**src/rtl/easy_fifo_pkg.sv**
```systemverilog
// Shared types and helpers for the packet-mode AXI-Stream FIFO.
package easy_fifo_pkg;

  typedef enum logic {WR_PASS, WR_DROP} wr_state_t;

  // Pointer width: one extra wrap bit above the RAM address.
  function automatic int ptr_w(input int depth);
    return $clog2(depth) + 1;
  endfunction

endpackage

```
**src/rtl/easy_fifo_ram.sv**
```systemverilog
// Simple dual-port RAM, one write port, one registered read port (1-cycle read).
// Read register only updates on re, so the read word holds while re is low.
module easy_fifo_ram #(
  parameter int WIDTH = 34,
  parameter int DEPTH = 16
) (
  input  logic                     clk,
  input  logic                     rst,
  input  logic                     we,
  input  logic [$clog2(DEPTH)-1:0] waddr,
  input  logic [WIDTH-1:0]         wdata,
  input  logic                     re,
  input  logic [$clog2(DEPTH)-1:0] raddr,
  output logic [WIDTH-1:0]         rdata
);

  logic [WIDTH-1:0] mem [DEPTH];

  always_ff @(posedge clk) begin
    if (we) begin
      mem[waddr] <= wdata;
    end
  end

  always_ff @(posedge clk) begin
    if (rst) begin
      rdata <= '0;
    end else if (re) begin
      rdata <= mem[raddr];
    end
  end

endmodule

```
**src/rtl/easy_fifo_axis_pkt.sv**
```systemverilog
// Store-and-forward AXIS FIFO: tlast accepted in cycle N -> m_axis_tvalid in N+2; s_axis_tready drops when full.
// EASY_FIFO_PKT_DROP_EN enables rollback of tuser[0]-flagged and oversize packets with a drop_pulse.
module easy_fifo_axis_pkt
  import easy_fifo_pkg::*;
#(
  parameter int DWIDTH     = 32,
  parameter int DEPTH      = 16,
  parameter int USER_WIDTH = 1
) (
  input  logic                   clk,
  input  logic                   rst,
  input  logic [DWIDTH-1:0]      s_axis_tdata,
  input  logic                   s_axis_tvalid,
  input  logic                   s_axis_tlast,
  input  logic [USER_WIDTH-1:0]  s_axis_tuser,
  output logic                   s_axis_tready,
  output logic [DWIDTH-1:0]      m_axis_tdata,
  output logic [USER_WIDTH-1:0]  m_axis_tuser,
  output logic                   m_axis_tlast,
  output logic                   m_axis_tvalid,
  input  logic                   m_axis_tready,
  output logic [$clog2(DEPTH):0] fifo_cnt,
  output logic [$clog2(DEPTH):0] pkt_cnt,
  output logic                   drop_pulse
);

  localparam int PW = ptr_w(DEPTH);
  localparam int AW = PW - 1;
  localparam int RW = DWIDTH + USER_WIDTH + 1;
  localparam logic [PW-1:0] ONE = PW'(1);
  localparam logic [PW-1:0] FULL_LVL = PW'(DEPTH);

  wr_state_t     state, state_nxt;
  logic [PW-1:0] wr_ptr, wr_ptr_nxt;
  logic [PW-1:0] commit_ptr, commit_nxt;
  logic [PW-1:0] rd_addr;   // next RAM word to move into the output register
  logic [PW-1:0] rd_ptr;    // words handed to the consumer
  logic [PW-1:0] fill;
  logic          full, oversize, wbeat;
  logic          ram_we, pkt_inc, pkt_dec, drop_nxt, drop_q;
  logic          rd_en, m_valid, m_hs;
  logic [RW-1:0] ram_rdata;

  assign fill          = wr_ptr - rd_ptr;
  assign full          = (fill == FULL_LVL);
  assign oversize      = full && (commit_ptr == rd_ptr);
  assign s_axis_tready = (state == WR_DROP) ? 1'b1 : !full;
  assign wbeat         = s_axis_tvalid && s_axis_tready;

  always_ff @(posedge clk) begin
    if (rst) begin
      state      <= WR_PASS;
      wr_ptr     <= '0;
      commit_ptr <= '0;
      drop_q     <= 1'b0;
    end else begin
      state      <= state_nxt;
      wr_ptr     <= wr_ptr_nxt;
      commit_ptr <= commit_nxt;
      drop_q     <= drop_nxt;
    end
  end

  always_comb begin
    state_nxt  = state;
    wr_ptr_nxt = wr_ptr;
    commit_nxt = commit_ptr;
    ram_we     = 1'b0;
    pkt_inc    = 1'b0;
    drop_nxt   = 1'b0;
    case (state)
      WR_PASS: begin
        if (wbeat) begin
          ram_we     = 1'b1;
          wr_ptr_nxt = wr_ptr + ONE;
          if (s_axis_tlast) begin
`ifdef EASY_FIFO_PKT_DROP_EN
            if (s_axis_tuser[0]) begin
              wr_ptr_nxt = commit_ptr;
              drop_nxt   = 1'b1;
            end else begin
              commit_nxt = wr_ptr + ONE;
              pkt_inc    = 1'b1;
            end
`else
            commit_nxt = wr_ptr + ONE;
            pkt_inc    = 1'b1;
`endif
          end
        end else if (oversize) begin
          // Packet larger than the FIFO: nothing can ever drain without action.
`ifdef EASY_FIFO_PKT_DROP_EN
          wr_ptr_nxt = commit_ptr;
          state_nxt  = WR_DROP;
`else
          commit_nxt = wr_ptr;
`endif
        end
      end
      WR_DROP: begin
        if (wbeat && s_axis_tlast) begin
          state_nxt = WR_PASS;
          drop_nxt  = 1'b1;
        end
      end
      default: state_nxt = WR_PASS;
    endcase
  end

  // Output register is the RAM read register; it refills when empty or consumed.
  assign m_hs  = m_valid && m_axis_tready;
  assign rd_en = (commit_ptr != rd_addr) && (!m_valid || m_axis_tready);

  always_ff @(posedge clk) begin
    if (rst) begin
      rd_addr <= '0;
      rd_ptr  <= '0;
      m_valid <= 1'b0;
    end else begin
      if (rd_en) begin
        rd_addr <= rd_addr + ONE;
      end
      if (m_hs) begin
        rd_ptr <= rd_ptr + ONE;
      end
      if (rd_en) begin
        m_valid <= 1'b1;
      end else if (m_axis_tready) begin
        m_valid <= 1'b0;
      end
    end
  end

  assign pkt_dec = m_hs && m_axis_tlast;

  always_ff @(posedge clk) begin
    if (rst) begin
      pkt_cnt <= '0;
    end else if (pkt_inc && !pkt_dec) begin
      pkt_cnt <= pkt_cnt + ONE;
    end else if (!pkt_inc && pkt_dec) begin
      pkt_cnt <= pkt_cnt - ONE;
    end
  end

  easy_fifo_ram #(
    .WIDTH (RW),
    .DEPTH (DEPTH)
  ) u_ram (
    .clk   (clk),
    .rst   (rst),
    .we    (ram_we),
    .waddr (wr_ptr[AW-1:0]),
    .wdata ({s_axis_tuser, s_axis_tlast, s_axis_tdata}),
    .re    (rd_en),
    .raddr (rd_addr[AW-1:0]),
    .rdata (ram_rdata)
  );

  assign {m_axis_tuser, m_axis_tlast, m_axis_tdata} = ram_rdata;
  assign m_axis_tvalid = m_valid;
  assign fifo_cnt      = fill;
  assign drop_pulse    = drop_q;

endmodule

```
**config.mk**
```make
export PLATFORM = ihp-sg13g2
export DESIGN_NAME = easy_fifo_axis_pkt
export DESIGN_NICKNAME = d
export VERILOG_FILES = /design/src/rtl/easy_fifo_pkg.sv /design/src/rtl/easy_fifo_ram.sv /design/src/rtl/easy_fifo_axis_pkt.sv
export SDC_FILE = /design/constraint.sdc
export NUM_CORES = 1
export LEC_CHECK = 0
export ABC_AREA = 1
export BUFFER_PORTS_ARGS = -buffer_cell sg13g2_buf_4
export CAP_MARGIN = 30
export CORE_ASPECT_RATIO = 0.9
export CORE_MARGIN = 22
export CORE_UTILIZATION = 55
export CTS_CLUSTER_DIAMETER = 120
export DETAILED_ROUTE_END_ITERATION = 10
export PLACE_DENSITY = 0.82
export SLEW_MARGIN = 15
export SYNTH_ARGS = -nofsm -noshare
export SYNTH_HDL_FRONTEND = slang
export SYNTH_SLANG_ARGS = --single-unit
```
**constraint.sdc**
```tcl
create_clock -name clk -period 3.5 [get_ports clk]
set_input_delay 0.7 -clock clk [delete_from_list [all_inputs] [get_ports clk]]
set_output_delay 0.7 -clock clk [all_outputs]
set_load 0.1 [all_outputs]
```
==> metrics.md, run 1 <==
| Metric | Value |
|---|---|
| GPL Wtd Cong | 0.496 |
| DR WL/cell | 27.4 um |
| Placed instance count | 3889 |
| Die ar. | 123000 um^2 |
| Syn. warnings | 1 |
| Syn Area/Cell | 16.7 um^2 |
| Final cell count without fillers | 3987 |
| CTS clk-pin slew, worst paths | 0.02 ns |
| Hold Buf Count CTS | 0 |
| Peak Freq | 0.371 GHz |
| DRC Markers | 0 |
| Area grow syn2layout | 18.9% |
| TritonRoute pass-1 iters | 5 |
| # nets final | slightly above 4000 |
| Antenna cell count | 0 |
| Clock buffer depth | 3 |
| Most used cell, CP | nand2_2 |
| Max Cap Viol | 0 |
| Pwr per Cell Area | 403 nW/um^2 |
| Critical Path RT | 3.69 ns |
| Final slew viol count | 0 |
| Post-Synthesis Cells | a little over 3000 |
| Minimum clock period | between 2 and 3 ns |
| Detail Route Antenna Nets | 0 |
| Starting Density | 0.558 |
| Initial DRC count | 1505 |
| Final setup vio count | 0 |
| Core area | 92800 um^2 |
| I/O Pins | between 80 and 90 |
| Seq/Total Area, Yosys | 0.573 |
| Clk_skew | 0.0127 ns |
| Later-pin clock latency in the skew report | approximately 0.33 ns |
| RSZ-0062 raised after global routing | false |
| Pin count of the biggest net entering global routing | 17 |
| Gr ovfl total | 0 |
| Cell family with most CP delay | simple AND/OR/NAND/NOR gates |
| Setup CP Type | flop to flop |
| Share of cells above drive strength 1 | 0.0554 |
| Port bufs | 84 |
| Critical Path Max Stage Delay | 0.41 ns |
| Peak VDD IR | a little over 10000 uV |
| Pins over their fanout limit | 1 |
| Setup TNS | 0 ns |
| Overall power | 24.8 mW |
| Post-layout util | 0.664 |
| Max stage delay cell, worst path | nand2_1 |
| Worst Tran Pin Value | about 0.47 ns |
| Initial antenna violation count | 0 |
| Yosys cell types | 34 |
| Chip height | 335 um |
| Hold Path Class | flop to flop |
| CTS Buf Count | 93 |
| Post-cts sizing count | 0 |
| Vias in the first global route | 23900 |
| Outcome | finished, violations left |
| Mapped Area | 51800 um^2 |
| Fin crit share | 0.770 |
| Lkg Pwr | approximately 2400 nW |
| CP endpoint kind | flop |
| # clock sinks | 606 |
| First-pass GRT wire length | 168 mm |
| Type of origin of the critical path | flop |
| Total number of vias | 24100 |
| Commonest non-fill, non-tap cell in the layout | o21ai_1 |
| Number of placement rows | between 70 and 80 |
| Arr. time, crit path | roughly 2.9 ns |
| Worst-path maximum fanout | 7 |
| Most frequent cells in the layout | 655 x o21ai_1, 639 x nand2_1, 606 x dfrbpq_1, 606 x tiehi, 391 x buf_1 |
| Worst rel slew slack | 0.813 |
| Via/cell ratio | between 6 and 7 |
| Root Buffer | buf_16 |
| Taps Inserted | 0 |
| Buf/Inv on CP | 3 |
| Setup bufs post-CTS | 0 |
| Clock tree from TritonCTS | built |
| Final HPWL DP | between 80 and 90 mm |
| Die W | 367 um |
| WL final | 109 mm |
| CTS H-tree depth | 4 |
| Fin. Hold Viols | 0 |
| Worst path cell trace | inv_8, nand2_2, a21oi_2, nand2_2, nand2_2, xor2_1, nor2_1, nand2_2, nand3_1, nor2_1, nand2_1, buf_1, buf_1, o21ai_1 |
| Fin Hold WS | around 0.28 ns |
| All-layer global routing usage | 0.114 |
| Post-synth top flop | dfrbpq_1 |
| #FFs+latches synth | 606 |
| Failing checks | fanout limit |
final cells by class:
cell class | instances | area, um^2
fillers | 4317 | 31200
tie cells | 606 | 4400
repair buffers | 479 | 4100
multi-input cells | 2105 | 18400
flip-flops and latches | 606 | 29700
clock buffers | 97 | 4400
inverters | 93 | 557
clock inverters | 1 | 7.26
cell families (layout without fill, tap and decap cells):
group	Yosys count	in the layout	synth area share
xor gates and xnor gates	15	15	0.00421
muxes	2	2	0.000701
buffers and inverters	384	670	0.0706
AOI/OAI and AO/OA	911	911	0.168
and+or+nand+nor	1177	1177	0.183
other	1	606	0.000140
DFF	606	606	0.573
synth_stat cells, drive strengths merged, types with 15 or more instances:
| master | count | share of area |
|---|---|---|
| and2 | 15 | 0.0026 |
| o21ai | 655 | 0.11 |
| nor3 | 16 | 0.0029 |
| a22oi | 40 | 0.0084 |
| a221oi | 63 | 0.018 |
| nand3 | 213 | 0.037 |
| inv | 93 | 0.011 |
| nand2b | 182 | 0.032 |
| nor2 | 82 | 0.012 |
| nand2 | 656 | 0.093 |
| buf | 291 | 0.060 |
| dfrbpq | 606 | 0.57 |
| a21oi | 146 | 0.026 |
through the flow:
stage                     setup slack, ns  cell area [um^2]
after floorplan                     0.907             56200
after global placement              0.967             57200
after detailed placement            0.885             57200
after CTS                           0.834             61600
after global routing                0.555             61600
final                               0.807             61600
layer usage:
layer | global-route usage | vias up | wire length (um)
Metal2 | 0.271 | 11100 | 53400
Metal3 | 0.190 | 876 | 50500
Metal1 | - | 12100 | -
Metal5 | 0 | - | 90
Metal4 | 0.00194 | 13 | 5220
worst reg2reg max path, stage delays in order, from the launching register on:
cell and delay [ns]:
dfrbpq_1 0.27, inv_8 0.06, nand2_2 0.06, a21oi_2 0.10
nand2_2 0.07, nand2_2 0.04, xor2_1 0.13, nor2_1 0.06
nand2_2 0.06, nand3_1 0.39, nor2_1 0.29, nand2_1 0.41
buf_1 0.29, buf_1 0.22, o21ai_1 0.12
registers in the layout (all words and copies together) (netlist names):
name	cells
u_ram.rdata	34
state	1
drop_pulse	1
rd_ptr	5
u_ram.mem	544
wr_ptr	5
m_axis_tvalid	1
pkt_cnt	5
rd_addr	5
commit_ptr	5
where the power goes:
part | total (mW) | internal (mW) | switching [mW]
clock | 6.10 | 4.02 | 2.07
sequential | 13.3 | 12.5 | 0.809
combinational | 5.41 | 1.90 | 3.50
worst paths after layout:
check,startpoint,end,cells after the start,slack (ns)
worst max-delay path,wr_ptr[1],u_ram.mem[11][15],14,0.81
worst min-delay path,u_ram.mem[1][27],u_ram.mem[1][27],2,0.28
worst max register to register,wr_ptr[1],u_ram.mem[11][15],14,0.81
worst min register to register,u_ram.mem[1][27],u_ram.mem[1][27],2,0.28
(Power assumes the default switching activity.)
==> inputs of run 2 (changes only) <==
--- a/config.mk
+++ b/config.mk
@@ -13,7 +13,7 @@
 export CORE_UTILIZATION = 55
 export CTS_CLUSTER_DIAMETER = 120
 export DETAILED_ROUTE_END_ITERATION = 10
-export PLACE_DENSITY = 0.82
+export PLACE_DENSITY = 0.85
 export SLEW_MARGIN = 15
 export SYNTH_ARGS = -nofsm -noshare
 export SYNTH_HDL_FRONTEND = slang
==> constraint.sdc (replaced) <==
create_clock -name clk -period 2.3 [get_ports clk]
set_input_delay 0.46 -clock clk [delete_from_list [all_inputs] [get_ports clk]]
set_output_delay 0.46 -clock clk [all_outputs]
set_load 0.1 [all_outputs]
==> run 2 against run 1 <==
Against the previous run: the run still ends with fanout limit unresolved; hold slack about the same; combinational power increased by 58%; critical path depth increased by 3; global-route usage increased by 0.41 points; critical path type unchanged.
==> metrics.md, run 2 (synthesis gave the netlist of run 1 again) <==
| Metric | Value |
|---|---|
| Failing checks | fanout limit |
| Vias in the first global route | roughly 24000 |
| Detail Route Antenna Nets | 0 |
| First-pass GRT wire length | 173 mm |
| Most frequent cells in the layout | 655 x o21ai_1, 637 x nand2_1, 606 x dfrbpq_1, 606 x tiehi, 358 x buf_1 |
| Gr ovfl total | 0 |
| DR WL/cell | between 20 and 30 um |
| Most used cell, CP | nand2_2 |
| Hold Crit Start | u_ram.mem[0][2] |
| Reg power frac | 0.533 |
| Metal4 WL | 7.17 mm |
| Die W | 367 um |
| DP Area | 58000 um^2 |
| Later-pin clock latency in the skew report | 0.33 ns |
| CTS clk-pin slew, worst paths | around 0.02 ns |
| Pins over their fanout limit | 1 |
| Fin crit share | 0.941 |
| Buf/Inv on CP | 5 |
| Chip height | 335 um |
| Max stage delay cell, worst path | dfrbpq_1 |
| CTS Buf Count | 93 |
| Worst Tran Pin Value | 0.388 ns |
| Arr. time, crit path | around 2.4 ns |
| Worst r2r path cells | 17 |
| I/O Pins | 85 |
| Worst-path maximum fanout | 8 |
| Fin area | 62400 um^2 |
| Initial antenna violation count | 0 |
| Max Cap Viol | 0 |
| Metal2 wire length | about 56 mm |
| Outcome | finished, violations left |
| R2r setup slk | 0.14 ns |
| Fin. Hold Viols | 0 |
| Minimum clock period | between 2 and 2.5 ns |
| Overall power | between 30 and 40 mW |
| Pwr per Cell Area | 610 nW/um^2 |
| Peak VDD IR | between 15000 and 20000 uV |
| Cell family with most CP delay | simple AND/OR/NAND/NOR gates |
| Worst rel slew slack | 0.845 |
| CTS H-tree depth | 4 |
| Final HPWL DP | approximately 83 mm |
| Via/cell ratio | 6.13 |
| Hold Path Stages | 2 |
| Type of origin of the critical path | flop |
| # clock sinks | 606 |
| Clock share of power | 0.243 |
| Core area | approximately 93000 um^2 |
| Root Buffer | buf_16 |
| Final slew viol count | 0 |
| Setup CP Type | flop to flop |
| Final setup vio count | 0 |
| Peak Freq | 0.462 GHz |
| Starting Density | 0.558 |
| Clk_skew | 0.00624 ns |
| Worst Hold End | u_ram.mem[0][2] |
| Critical Path RT | 2.49 ns |
| Number of placement rows | 76 |
| Hold Path Class | flop to flop |
| Origin of the critical flop-to-flop path | wr_ptr[1] |
| Commonest non-fill, non-tap cell in the layout | o21ai_1 |
| Net Sw Frac | 0.259 |
| Share of cells above drive strength 1 | 0.0770 |
| Total number of vias | 24800 |
| Fill count | 4120 |
| Biggest registers after layout | u_ram.mem x544, u_ram.rdata x34 |
| Taps Inserted | 0 |
| Area grow syn2layout | 20.6% |
| Critical Path Max Stage Delay | 0.26 ns |
| DRC Markers | 0 |
| WL final | 114 mm |
| Worst path cell trace | inv_8, nand2_2, a21oi_2, nand2_2, nand2_2, xor2_1, nor2_1, nand2_2, nand3_1, buf_2, inv_8, nand2_2, nor2_2, nand2_2, buf_4, buf_1, o21ai_1 |
| Initial DRC count | 1767 |
| Port bufs | 84 |
| Clock buffer depth | 3 |
| RR Endpoint | u_ram.mem[2][19] |
| Lkg Pwr | 2350 nW |
| Top reg by flops | u_ram.mem |
| Combinational Power Share | 0.224 |
| Antenna cell count | 0 |
| # nets final | 4076 |
| CP endpoint kind | flop |
| Switch Pwr | just under 10 mW |
| Die ar. | around 120000 um^2 |
| Max reg flops | 544 |
| All-layer global routing usage | 0.118 |
| TritonRoute pass-1 iters | 5 |
| Metal3 Routed Length | about 51 mm |
| Internal | 28.2 mW |
| Clock tree from TritonCTS | built |
| Pin count of the biggest net entering global routing | 17 |
| GPL Wtd Cong | 0.500 |
-- run 2: changes by cell type in the layout (fill, tap and decap cells not counted), sizes merged --
cell | previous run | this run
buf | 576 | 630
-- run 2: what timing repair did --
action	CTS	global route
setup buffers	0	4
endpoints found under the setup margin	0	51
gates resized for setup	0	5
hold buffers	0	0
-- run 2: worst max-delay path by stage --
stage | cells past startpoint | slack (ns) | to | startpoint
after global placement | 15 | 0.23 | u_ram.mem[9][4] | wr_ptr[1]
after global routing | 18 | -0.006 | u_ram.mem[2][19] | wr_ptr[1]
after CTS | 17 | 0.09 | u_ram.mem[14][8] | wr_ptr[1]
after detailed placement | 15 | 0.16 | u_ram.mem[9][4] | wr_ptr[1]
after floorplan | 20 | -0.29 | pkt_cnt[4] | wr_ptr[1]
final | 17 | 0.14 | u_ram.mem[2][19] | wr_ptr[1]
-- run 2: power groups by stage --
stage	sequential [mW]	combinational [mW]	clock, mW
6_report	20.3	8.53	9.24
5_1_grt	20.5	9.36	9.59
4_1_cts	20.2	8.41	9.22
3_5_place_dp	20.3	8.23	0
3_3_place_gp	20.2	7.94	0
2_1_floorplan	20.7	5.00	0
-- run 2: metrics by stage --
stage / util / setup slack (ns) / hold WS [ns] / TNS (ns) / instances
finish: 0.673 / 0.136 / 0.284 / 0 / 4041
detailed placement: 0.624 / 0.159 / 0.279 / 0 / 3939
global placement: 0.624 / 0.232 / 0.275 / 0 / 3939
floorplan: - / -0.293 / 0.265 / -106.46 / 3701
global route: 0.673 / -0.00623 / 0.214 / -0.00623 / 4041
CTS: 0.672 / 0.0869 / 0.220 / 0 / 4037
-- run 2: tightest hold or removal path: stages, from the launching register on --
cell and delay, ns:
dfrbpq_1 0.17, nand2_1 0.04, o21ai_1 0.04
-- run 2: cell type report --
type | instances | area, um^2 | area share
clock buffers | 97 | 4400 | 0.0705
clock inverters | 1 | 7.26 | 0.000116
inverters | 93 | 557 | 0.00892
multi-input cells | 2105 | 18400 | 0.295
flip-flops and latches | 606 | 29700 | 0.476
tie cells | 606 | 4400 | 0.0705
repair buffers | 533 | 4940 | 0.0791
-- run 2: layer usage --
layer,vias up,global-route usage,part of all wire
Metal3,1076,0.189,0.45
Metal5,-,0,0.00071
Metal1,12200,-,-
Metal2,11500,0.288,0.49
Metal4,18,0.00539,0.063
==> inputs of run 3 (changes only) <==
--- a/config.mk
+++ b/config.mk
@@ -9,7 +9,7 @@
 export BUFFER_PORTS_ARGS = -buffer_cell sg13g2_buf_4
 export CAP_MARGIN = 30
 export CORE_ASPECT_RATIO = 0.9
-export CORE_MARGIN = 22
+export CORE_MARGIN = 30
 export CORE_UTILIZATION = 55
 export CTS_CLUSTER_DIAMETER = 120
 export DETAILED_ROUTE_END_ITERATION = 10
==> constraint.sdc (replaced) <==
create_clock -name clk -period 1.8 [get_ports clk]
set_input_delay 0.36 -clock clk [delete_from_list [all_inputs] [get_ports clk]]
set_output_delay 0.36 -clock clk [all_outputs]
set_load 0.1 [all_outputs]
==> run 3 against run 2 <==
Against the previous run: combinational power is 59% higher; wire length is 47% higher; the run ends with fanout limit, setup timing unresolved; final area is 11% higher; total power is 37% higher; maximum frequency is 2.1% lower; critical path depth is 1 higher; highest routed layer unchanged; clock skew is 0.014 ns higher; non-clock buffer count is 157 higher.
==> metrics.md, run 3 (synthesis gave the netlist of run 1 again) <==
| Metric | Value |
|---|---|
| Fin area | 69100 um^2 |
| Starting Density | 0.558 |
| First-pass GRT wire length | 191 mm |
| Clk_skew | 0.0198 ns |
| Final HPWL DP | 84.5 mm |
| CTS Buf Count | 93 |
| Number of placement rows | 76 |
| Root Buffer | buf_16 |
| DP Area | slightly below 60000 um^2 |
| Worst Tran Pin Value | 0.376 ns |
| Reg power frac | 0.506 |
| R2r setup slk | -0.41 ns |
| Max stage delay cell, worst path | dfrbpq_2 |
| Chip height | between 300 and 400 um |
| Worst r2r path cells | 18 |
| Later-pin clock latency in the skew report | 0.34 ns |
| Top reg by flops | u_ram.mem |
| Max Cap Viol | 0 |
| Hold Crit Start | rst |
| Worst Hold End | u_ram.rdata[13] |
| Worst-path maximum fanout | 7 |
| FF/Latch Area | 29700 um^2 |
| Worst path cell trace | inv_8, nand2_2, a21oi_2, nand2_2, nand3_1, nand2_1, nand2_2, nand2_2, nand2_2, nand3_1, buf_8, buf_1, nor2b_2, buf_2, nand2_2, buf_4, buf_1, o21ai_1 |
| Pin count of the biggest net entering global routing | 17 |
| Via/cell ratio | around 7.4 |
| Vias in the first global route | 25300 |
| Total number of vias | between 30000 and 40000 |
| Internal | 36.9 mW |
| Initial antenna violation count | 0 |
| Fin crit share | 1.23 |
| Taps Inserted | 0 |
| Peak VDD IR | 16100 uV |
| Hold Path Stages | 2 |
| Most used cell, CP | nand2_2 |
| Metal4 WL | between 20 and 30 mm |
| Net Sw Frac | 0.295 |
| Commonest non-fill, non-tap cell in the layout | o21ai_1 |
| GPL Wtd Cong | around 0.51 |
| Die ar. | approximately 130000 um^2 |
| Minimum clock period | ~2.2 ns |
| Arr. time, crit path | 2.38 ns |
| Detail Route Antenna Nets | 0 |
| Core area | 92800 um^2 |
| TritonRoute pass-1 iters | 5 |
| Failing checks | fanout limit, setup timing |
| Setup CP Type | flop to flop |
| CTS clk-pin slew, worst paths | 0.03 ns |
| Share of cells above drive strength 1 | 0.155 |
| Max reg flops | 544 |
| Final setup vio count | between 500 and 600 |
| Hold Path Class | input pin to flop |
| Critical Path Max Stage Delay | 0.22 ns |
| Metal2 wire length | ~73 mm |
| Pins over their fanout limit | 1 |
| All-layer global routing usage | 0.120 |
| Place WS | -0.0855 ns |
| Combinational Power Share | 0.259 |
| Critical Path Start | wr_ptr[0] |
| Critical Path RT | 1.97 ns |
| Lkg Pwr | 2230 nW |
| I/O Pins | 85 |
| RSZ-0062 raised after global routing | true |
| CTS H-tree depth | 4 |
| Biggest registers after layout | u_ram.mem x544, u_ram.rdata x34 |
| Fin. Hold Viols | 0 |
| Initial DRC count | 4259 |
| Pwr per Cell Area | about 760 nW/um^2 |
| Area of the multi-input gates | between 15000 and 20000 um^2 |
| Area grow syn2layout | 33.5% |
| RR Endpoint | u_ram.mem[5][5] |
| Fill count | approximately 3000 |
| Antenna cell count | 0 |
| Type of origin of the critical path | flop |
| Gr ovfl total | 0 |
| # nets final | roughly 4200 |
| Switch Pwr | 15.4 mW |
| WL final | 168 mm |
| Origin of the critical flop-to-flop path | wr_ptr[0] |
| Outcome | finished, violations left |
| # clock sinks | 606 |
| Final WS setup | -0.411 ns |
| Die W | 383 um |
| Clock buffer depth | 3 |
| Hold Buf Count CTS | 0 |
| Post-layout util | 0.745 |
| Clock tree from TritonCTS | built |
| DR WL/cell | 40.0 um |
| DRC Markers | 0 |
| Worst rel slew slack | 0.850 |
| Peak Freq | about 0.45 GHz |
| Final slew viol count | 0 |
| Metal3 Routed Length | around 65 mm |
| Port bufs | 84 |
| CP endpoint kind | flop |
| Most frequent cells in the layout | 655 x o21ai_1, 606 x tiehi, 600 x dfrbpq_1, 525 x nand2_1, 304 x buf_1 |
| Overall power | 52.3 mW |
| Clock share of power | 0.235 |
[run 3: cell count changes in the layout (fill, tap and decap cells not counted), sizes merged]
cell,before,now
buf,630,787
[run 3: repair_timing]
| action | CTS | global route |
|---|---|---|
| setup buffers | 36 | 74 |
| hold endpoints to repair | 0 | 0 |
| gates resized for setup | 138 | 399 |
| setup endpoints to repair | 527 | 563 |
| pin swaps | 11 | 24 |
[run 3: how the worst max path moves through the flow]
stage                  endpoint  slack, ns  cells past startpoint
2_1_floorplan        pkt_cnt[4]      -0.79                     20
3_3_place_gp   u_ram.mem[7][31]      -0.02                     15
3_5_place_dp   u_ram.mem[8][13]      -0.09                     15
4_1_cts        u_ram.mem[8][13]      -0.06                     19
5_1_grt         u_ram.mem[8][6]      -0.50                     20
6_report        u_ram.mem[5][5]      -0.41                     18
[run 3: layout make-up]
cell class,count,share of cell area
Sequential cell,606,0.430
Inverter,93,0.00819
Multi-Input combinational cell,2105,0.273
Clock buffer,97,0.0637
Timing Repair Buffer,690,0.162
Tie cell,606,0.0636
Clock inverter,1,0.000105
[run 3: stage by stage]
step                setup TNS [ns]  instances  hold WS, ns
floorplan                  -385.35       3701        0.265
global placement            -0.158       4002        0.274
detailed placement           -5.14       4002        0.277
CTS                          -2.93       4135        0.125
global route               -184.90       4198        0.115
finish                     -143.42       4198        0.187
[run 3: metal layers]
layer,track usage,share of wire,vias to the layer above
Metal1,-,-,12600
Metal5,0,0.0084,-
Metal4,0.0101,0.17,178
Metal3,0.184,0.39,3602
Metal2,0.300,0.43,14600
[run 3: worst max-delay path, delay by kind of cell, from the launching register on]
family / cells / cell delay, ns
AO/OA/AOI/OAI: 2 / 0.26
buffers and inverters: 6 / 0.67
AND/OR/NAND/NOR: 10 / 0.91
flip-flops: 1 / 0.22
[run 3: power by group through the flow]
| stage | clock (mW) | combinational, mW | sequential, mW |
|---|---|---|---|
| floorplan | 0 | 6.39 | 26.5 |
| global placement | 0 | 10.4 | 25.9 |
| detailed placement | 0 | 10.8 | 26.0 |
| CTS | 11.8 | 11.3 | 26.0 |
| global route | 12.5 | 14.2 | 26.7 |
| finish | 12.3 | 13.6 | 26.5 |
